`src/rtl/fwd_scoreboard_unit.sv`:
```
// Decode-side hazard scoreboard: tracks DEPTH post-decode stages, raises the
// load-use stall and picks the youngest forwarding source for each read port.
module fwd_scoreboard_unit #(
  parameter int  NPORTS     = 2,
  parameter int  DEPTH      = 3,
  parameter int  LOAD_STAGE = 3,
  localparam int SELW       = $clog2(DEPTH + 1)
) (
  input  logic                        CLK,
  input  logic                        nRST,
  input  logic                        advance,
  input  logic                        flush,
  input  logic                        id_valid,
  input  logic                        id_wen,
  input  logic [4:0]                  id_rd,
  input  logic                        id_is_load,
  input  logic [NPORTS-1:0][4:0]      id_src,
  input  logic [NPORTS-1:0]           id_src_used,
  output logic                        stall,
  output logic [NPORTS-1:0][SELW-1:0] fwd_sel,
  output logic [15:0]                 stall_count
);

  logic [DEPTH:1]         valid_q, valid_d;
  logic [DEPTH:1]         wen_q, wen_d;
  logic [DEPTH:1]         load_q, load_d;
  logic [DEPTH:1][4:0]    rd_q, rd_d;
  logic [NPORTS-1:0][4:0] src_q, src_d;
  logic [NPORTS-1:0]      src_used_q, src_used_d;
  logic [15:0]            stall_count_q, stall_count_d;
  logic [DEPTH:1]         producer;
  logic                   load_hit;

  always_comb begin
    producer = '0;
    for (int unsigned k = 1; k <= DEPTH; k++) begin
      producer[k] = valid_q[k] & wen_q[k] & (rd_q[k] != '0);
    end
  end

  // Loads in stages 1..LOAD_STAGE-2 cannot have their data ready by the time
  // the decode instruction reaches stage 1, so the consumer must wait.
  always_comb begin
    load_hit = 1'b0;
    for (int unsigned p = 0; p < NPORTS; p++) begin
      for (int unsigned s = 1; s + 2 <= LOAD_STAGE; s++) begin
        if (id_src_used[p] && producer[s] && load_q[s] && (rd_q[s] == id_src[p])) begin
          load_hit = 1'b1;
        end
      end
    end
    stall = id_valid & ~flush & load_hit;
  end

  // Scan oldest to youngest so the youngest matching stage is the last write.
  always_comb begin
    fwd_sel = '0;
    for (int unsigned p = 0; p < NPORTS; p++) begin
      if (valid_q[1] && src_used_q[p]) begin
        for (int unsigned k = DEPTH; k >= 2; k--) begin
          if (producer[k] && (rd_q[k] == src_q[p])) begin
            fwd_sel[p] = SELW'(k);
          end
        end
      end
    end
  end

  always_comb begin
    valid_d       = valid_q;
    wen_d         = wen_q;
    load_d        = load_q;
    rd_d          = rd_q;
    src_d         = src_q;
    src_used_d    = src_used_q;
    stall_count_d = stall_count_q;
    if (advance) begin
      for (int unsigned k = 2; k <= DEPTH; k++) begin
        valid_d[k] = valid_q[k-1];
        wen_d[k]   = wen_q[k-1];
        load_d[k]  = load_q[k-1];
        rd_d[k]    = rd_q[k-1];
      end
      valid_d[1] = id_valid & ~flush & ~stall;
      wen_d[1]   = id_wen;
      load_d[1]  = id_is_load;
      rd_d[1]    = id_rd;
      src_d      = id_src;
      src_used_d = id_src_used;
      if (stall && (stall_count_q != '1)) begin
        stall_count_d = stall_count_q + 16'd1;
      end
    end else if (flush) begin
      valid_d[1] = 1'b0;
    end
  end

  always_ff @(posedge CLK or negedge nRST) begin
    if (!nRST) begin
      valid_q       <= '0;
      wen_q         <= '0;
      load_q        <= '0;
      rd_q          <= '0;
      src_q         <= '0;
      src_used_q    <= '0;
      stall_count_q <= '0;
    end else begin
      valid_q       <= valid_d;
      wen_q         <= wen_d;
      load_q        <= load_d;
      rd_q          <= rd_d;
      src_q         <= src_d;
      src_used_q    <= src_used_d;
      stall_count_q <= stall_count_d;
    end
  end

  assign stall_count = stall_count_q;

endmodule

```
`config.mk`:
```
export PLATFORM = asap7
export DESIGN_NAME = fwd_scoreboard_unit
export DESIGN_NICKNAME = d
export VERILOG_FILES = /design/src/rtl/fwd_scoreboard_unit.sv
export SDC_FILE = /design/constraint.sdc
export NUM_CORES = 1
export LEC_CHECK = 0
export BUFFER_PORTS_ARGS = -buffer_cell BUFx2_ASAP7_75t_R
export CORE_AREA = 0.5 0.5 10.5 8.2
export CORNER = WC
export CTS_BUF_LIST = BUFx16f_ASAP7_75t_R
export DETAILED_ROUTE_END_ITERATION = 8
export DIE_AREA = 0 0 11 8.7
export GPL_ROUTABILITY_DRIVEN = 0
export MAX_ROUTING_LAYER = M5
export PLACE_DENSITY = 0.86
export SLEW_MARGIN = 25
export SYNTH_ARGS = -nofsm -noshare
export SYNTH_HDL_FRONTEND = slang
export SYNTH_SLANG_ARGS = --single-unit
```
`constraint.sdc`:
```
# times in ps, capacitances in fF
create_clock -name CLK -period 662 [get_ports CLK]
set_input_delay 66.2 -clock CLK [delete_from_list [all_inputs] [get_ports CLK]]
set_output_delay 66.2 -clock CLK [all_outputs]
set_load 5 [all_outputs]
```
==> results by group, run 1 <==
STA
  – Final setup vio count: 0
  – Tmin final: 532 ps
  – Slew Viols, Final: 0
  – Worst Skew: 4.33 ps
  – Achievable frequency: 1880 MHz
  – Worst slew margin: approximately two fifths
  – Final hold violation count: 0
  – Setup ws final: 130 ps
  – RSZ-0062 raised after global routing: false
  – TNS Setup: 0 ps
  – Tcrit/Tclk final: about four fifths
  – Least-Margin Pin Slew: 191 ps

Power and ir drop
  – P_leak: 472 nW
  – Pwr per Cell Area: 3480 nW/um^2
  – Peak VDD IR: 2.08 mV

Critical path
  – Required @ worst endpoint: 683 ps
  – Critical path depth: 6
  – CP bufs+invs: 0
  – Crit-path slowest cell: DFFASRHQNx1
  – Kind of critical path: flip-flop to flip-flop
  – Top delay family on crit path: simple AND/OR/NAND/NOR gates
  – Crit path arrival time: ~550 ps
  – CP startpoint kind: flip-flop
  – CP max stage delay: 117 ps
  – CP Cell Sequence: XOR2x2, AND5x1, AO22x1, AND4x2, AND3x1, XNOR2x1
  – CP Capture Type: flip-flop
  – R2R depth: 6
  – Crit path max fanout: 14

Detailed routing
  – Starting DRT DRC Count: 44
  – Detailed Route WL: 705 um
  – Vias per cell: 6.55
  – Drt wl/cell: 1.75 um
  – Number of nets with antenna violations after detailed routing: 0
  – DR vias: around 2600
  – Pre-antenna DRT Iters: 3
  – Residual DRC: 0

CTS
  – Clk buf depth: 2
  – Num CTS Buffers: 5
  – Reg clk slew, reported paths: 18 ps
  – Root Driver: BUFx16f
  – CTS Hold Bufs: 0
  – Cells resized by post-CTS repair: 0
  – CTS tree: built
  – Clock Sink Count: 50
  – Post-CTS Setup Bufs: 0
  – H-tree depth: 2
  – Worst skew pair latency: 57 ps

Layout
  – Fraction of layout cells with a size suffix above 1: 33.0%
  – ANT cells: 0
  – Area Growth Syn to Fin: 21.3%
  – Final nets: 372

Logic synthesis
  – Post-synth cell types: 28
  – Adder-Cell Fraction of Synth Area: 0%
  – Area share of and/or/nand/nor cells after synthesis: 19.3%
  – Ys Warns: 1
  – XOR/XNOR share of the synthesized area: 15.4%
  – Ys async rst share: 100%
  – Dominant cell type by area after synthesis: DFFASRHQNx1
  – Synth top area cells: DFFASRHQNx1, XNOR2x2, NOR2x1
  – Compound-Gate Fraction of Synth Area: 12.7%
  – Post-Syn Area per Cell: between 0.15 and 0.2 um^2
  – Most instantiated cells after synthesis: DFFASRHQNx1, NOR2x1, XNOR2x2, INVx1, AO21x1
  – Mapped cell area: 39.9 um^2
  – Top FF cell, synth: DFFASRHQNx1
  – Seq/Total Area, Yosys: 47.4%
  – Most frequent cell after synthesis: DFFASRHQNx1
  – Top cell type's share of synthesized area: 47.4%
  – Main combinational cell family by area after synthesis: simple AND/OR/NAND/NOR gates
  – Count of state elements after synthesis: 50
  – Synth Instances: ~260

Floorplan
  – Die H: 8.70 um
  – Total die area: 95.7 um^2
  – Row count: 28
  – Initial Util: 53.2%
  – Core Region: 75.1 um^2
  – Die width: 11 um
  – Boundary pin count: 45

GRT
  – Grt total ovfl: 0
  – Largest net degree at the start of global routing: 54
  – First-pass GRT wire length: 1.15 mm
  – Tot GR Track Use: 12.3%
  – Vias in the first global route: 2386

Flow run
  – Max cap viols: 0

Min path
  – HP Class: primary input to async pin

Status
  – Outcome: complete, no violations

Place
  – Final HPWL DP: roughly 540 um
  – Port bufs: 44
  – DP Worst Slack: approximately 140 ps
per-stage QoR:
stage	cells	cell area (um^2)	power (mW)	hold WS (ps)	util, %
after global routing	404	48.5	0.173	38.1	64.5
after floorplan	305	42.1	0.0942	38.0	-
after detailed placement	395	46.2	0.100	87.5	61.5
final	404	48.5	0.168	31.7	64.5
after global placement	395	46.2	0.0995	86.2	61.5
after CTS	402	47.9	0.168	35.0	63.8
cells in the final DEF (no fill, tap or decap), drive strengths merged:
master and count:
AO22 1, AND3 7, OR4 5, AND4 10, NAND2 6, AO21 19
AND2 13, OR3 4, DFFASRHQN 50, TIEHI 50, OR2 1, BUF 54
XOR2 12, AOI21 14, NOR2 29, AND5 4, OA21 7, OA211 2
AOI211 1, OAI21 2, XNOR2 26, OR5 4, AOI22 2, INV 25
kinds of logic after synthesis:
kind of cell           count (synthesis)
AND/OR/NAND/NOR                       83
flip-flops                            50
other                                  1
AO/OA/AOI/OAI                         48
XOR/XNOR                              38
buffers and inverters                 36
per-layer routing:
metal	up-vias	GRT usage [%]	part of all wire, %	wire, um
M7	-	-	0	0
M6	0	-	0	0
M5	0	2.77	3.5	25
M4	39	2.60	8.9	63
M3	174	18.1	50	350
M2	1453	23.4	38	266
M1	979	-	-	-
cell type report:
| cell class | count | area (um^2) |
|---|---|---|
| Fill cell | 369 | 26.7 |
| Sequential cell | 50 | 19.0 |
| Multi-Input combinational cell | 169 | 18.9 |
| Timing Repair Buffer | 49 | 3.97 |
| Tie cell | 50 | 2.19 |
| Tap cell | 56 | 1.63 |
| Clock buffer | 5 | 1.60 |
| Inverter | 23 | 1.01 |
| Clock inverter | 2 | 0.175 |
sequential cells by signal, indices dropped and copies added (netlist names):
signal and count:
load_q 1, src_q 10, valid_q 3, src_used_q 2
rd_q 15, wen_q 3, stall_count 16
worst register-to-register path: cells and delay by family, from the launching register on:
family	cells	stage delay [ps]
compound gates	1	48
xor+xnor	2	104
flops	1	117
simple gates	3	228
final timing paths:
check,startpoint,to,slack [ps]
max in group asynchronous,nRST,stall_count[15],459
min in group CLK,id_rd[2],rd_q[2],38
hold reg to reg,wen_q[3],wen_q[3],88
setup reg to reg,rd_q[3],stall_count[2],130
setup / recovery,rd_q[3],stall_count[2],130
hold / removal,nRST,src_q[0],32
power breakdown:
part | switching [mW] | internal, mW
Clock | 0.0261 | 0.0420
Sequential | 0.00730 | 0.0628
Combinational | 0.0124 | 0.0173
Note: power is estimated with default switching activity, not from simulation.
==> inputs of run 2 (changes only) <==
CORE_AREA = 0.5 0.5 10.8 8.4   (was 0.5 0.5 10.5 8.2)
DIE_AREA = 0 0 11.3 8.9   (was 0 0 11 8.7)
clock period = 460 ps   (was 662 ps; I/O delays follow)
==> results by group, run 2 (synthesized netlist as in run 1, its figures left out) <==
Status
  – Outcome: complete, but fails checks
  – Failing checks: negative setup slack

STA
  – Tcrit/Tclk final: 100% (+20 points)
  – Worst Skew: 3.10 ps (-1.22 ps)
  – TNS Setup: -1.48 ps (-1.48 ps)
  – Worst slew margin: 28.4% (-12 points)
  – Final setup vio count: 2 (+2)
  – Slew Viols, Final: 0 (unchanged)
  – Setup ws final: -1.47 ps (-131 ps)
  – Achievable frequency: 2170 MHz (+15%)
  – Tmin final: 461 ps (-70.9 ps)
  – RSZ-0062 raised after global routing: true
  – Final hold violation count: 0 (unchanged)
  – Least-Margin Pin Slew: 229 ps (+38.6 ps)

Layout
  – ANT cells: 0 (unchanged)
  – Final nets: 405 (+8.9%)
  – Commonest non-fill, non-tap cell in the layout: BUFx2
  – Fraction of layout cells with a size suffix above 1: 39.8% (+6.7 points)
  – Largest register FFs: 16 (unchanged)
  – Area Growth Syn to Fin: 27.9%
  – Final core utilization: 63.6% (-0.91 points)
  – Commonest cells after routing, fill and taps aside: BUFx2, DFFASRHQNx1, TIEHIx1, NOR2x1
  – Layout Cells excl Fill: 440 (+8.9%)

CTS
  – CTS tree: built
  – Reg clk slew, reported paths: 16 ps (-2 ps)
  – H-tree depth: 2 (unchanged)
  – Clock Sink Count: 50 (unchanged)
  – Clk buf depth: 2 (unchanged)
  – Worst skew pair latency: 57 ps (about the same)
  – Root Driver: BUFx16f
  – CTS Hold Bufs: 0 (unchanged)
  – Num CTS Buffers: 5 (unchanged)

Critical path
  – Crit path arrival time: 487 ps (-67 ps)
  – CP startpoint kind: flip-flop
  – Top delay family on crit path: simple AND/OR/NAND/NOR gates
  – Crit-path slowest cell: DFFASRHQNx1
  – CP Capture Type: flip-flop
  – Crit path max fanout: 6 (-8)
  – CP bufs+invs: 0 (unchanged)
  – CP Cell Sequence: XOR2x2, AND5x2, AO22x2, AND4x2, AND4x1, XNOR2x2
  – Required @ worst endpoint: 485 ps (-198 ps)
  – CP max stage delay: 110 ps (-7 ps)
  – Kind of critical path: flip-flop to flip-flop

Floorplan
  – Die width: 11.3 um (+2.7%)
  – Initial Util: 49.7% (-3.5 points)
  – Die H: 8.90 um (+2.3%)
  – Boundary pin count: 45 (unchanged)
  – Total die area: 101 um^2 (+5.1%)
  – Row count: 29 (+3.6%)
  – Core Region: 80.3 um^2 (+6.9%)

Detailed routing
  – Detailed Route WL: 750 um (+6.4%)
  – Starting DRT DRC Count: 107 (+140%)
  – Number of nets with antenna violations after detailed routing: 0 (unchanged)
  – Pre-antenna DRT Iters: 3 (unchanged)
  – Residual DRC: 0 (unchanged)
  – DR vias: 2801 (+5.9%)
  – Drt wl/cell: 1.70 um (-2.3%)
  – Vias per cell: 6.37 (-2.8%)

Place
  – Dpl cells: 425 (+7.6%)
  – DP Worst Slack: -16.7 ps (-156 ps)
  – Final HPWL DP: 561 um (+4.5%)
  – Port bufs: 44 (unchanged)

Flow run
  – Max cap viols: 0 (unchanged)

Power and ir drop
  – P_leak: 527 nW (+12%)
  – Peak VDD IR: 2.82 mV (+35%)
  – Pwr per Cell Area: 4790 nW/um^2 (+38%)

GRT
  – Grt total ovfl: 0 (unchanged)
  – First-pass GRT wire length: 1.22 mm (+6.7%)
  – Vias in the first global route: 2611 (+9.4%)
  – Largest net degree at the start of global routing: 52 (-3.7%)
  – Tot GR Track Use: 12.6% (+0.23 points)

Min path
  – HP Class: primary input to flip-flop
## run 2: cell count changes in the layout (fill, tap and decap cells not counted), sizes merged
cell	previous run	this run
BUF	54	86
AND4	10	11
INV	25	26
## run 2: where the power goes
part / internal [mW] / switching [mW] / leakage (nW)
combinational: 0.0270 / 0.0201 / 361
clock: 0.0599 / 0.0377 / 37.1
sequential: 0.0904 / 0.00901 / 129
total: 0.177 / 0.0668 / 527
## run 2: final timing paths
kind | from | to | slack [ps] | cells past startpoint
setup / recovery | rd_q[2] | stall_count[13] | -1 | 6
hold / removal | id_rd[3] | rd_q[3] | 20 | 2
setup reg to reg | rd_q[2] | stall_count[13] | -1 | 6
hold reg to reg | wen_q[3] | wen_q[3] | 88 | 1
max in group asynchronous | nRST | src_q[7] | 286 | 2
min in group asynchronous | nRST | stall_count[14] | 31 | 1
## run 2: layout make-up
cell class                      count  area (um^2)
Tap cell                           58         1.69
Clock buffer                        5         1.60
Multi-Input combinational cell    170         19.5
Sequential cell                    50         19.0
Inverter                           23         1.01
Timing Repair Buffer               81         6.02
Tie cell                           50         2.19
Fill cell                         377         29.2
Clock inverter                      3        0.160
## run 2: timing repair
item	4_1_cts	5_1_grt
pin swaps	2	11
gates cloned	1	0
gates resized for setup	1	2
setup endpoints to repair	17	12
setup buffers	3	3
## run 2: layer usage
layer  routed length (um)  global-route usage, %  up-vias
M7                      0                      -        -
M4                     58                   2.38       32
M3                    362                   18.3      155
M5                     26                   2.75        0
M6                      0                      -        0
M1                      -                      -     1049
M2                    304                   24.2     1565
## run 2: metrics by stage
step           cell area (um^2)  total power [mW]  hold WS (ps)
2_1_floorplan              42.6             0.136          17.8
3_3_place_gp               48.7             0.146          81.0
3_5_place_dp               48.7             0.147          81.1
4_1_cts                    50.9             0.243          18.9
5_1_grt                    51.1             0.250          19.2
6_report                   51.1             0.245          19.8
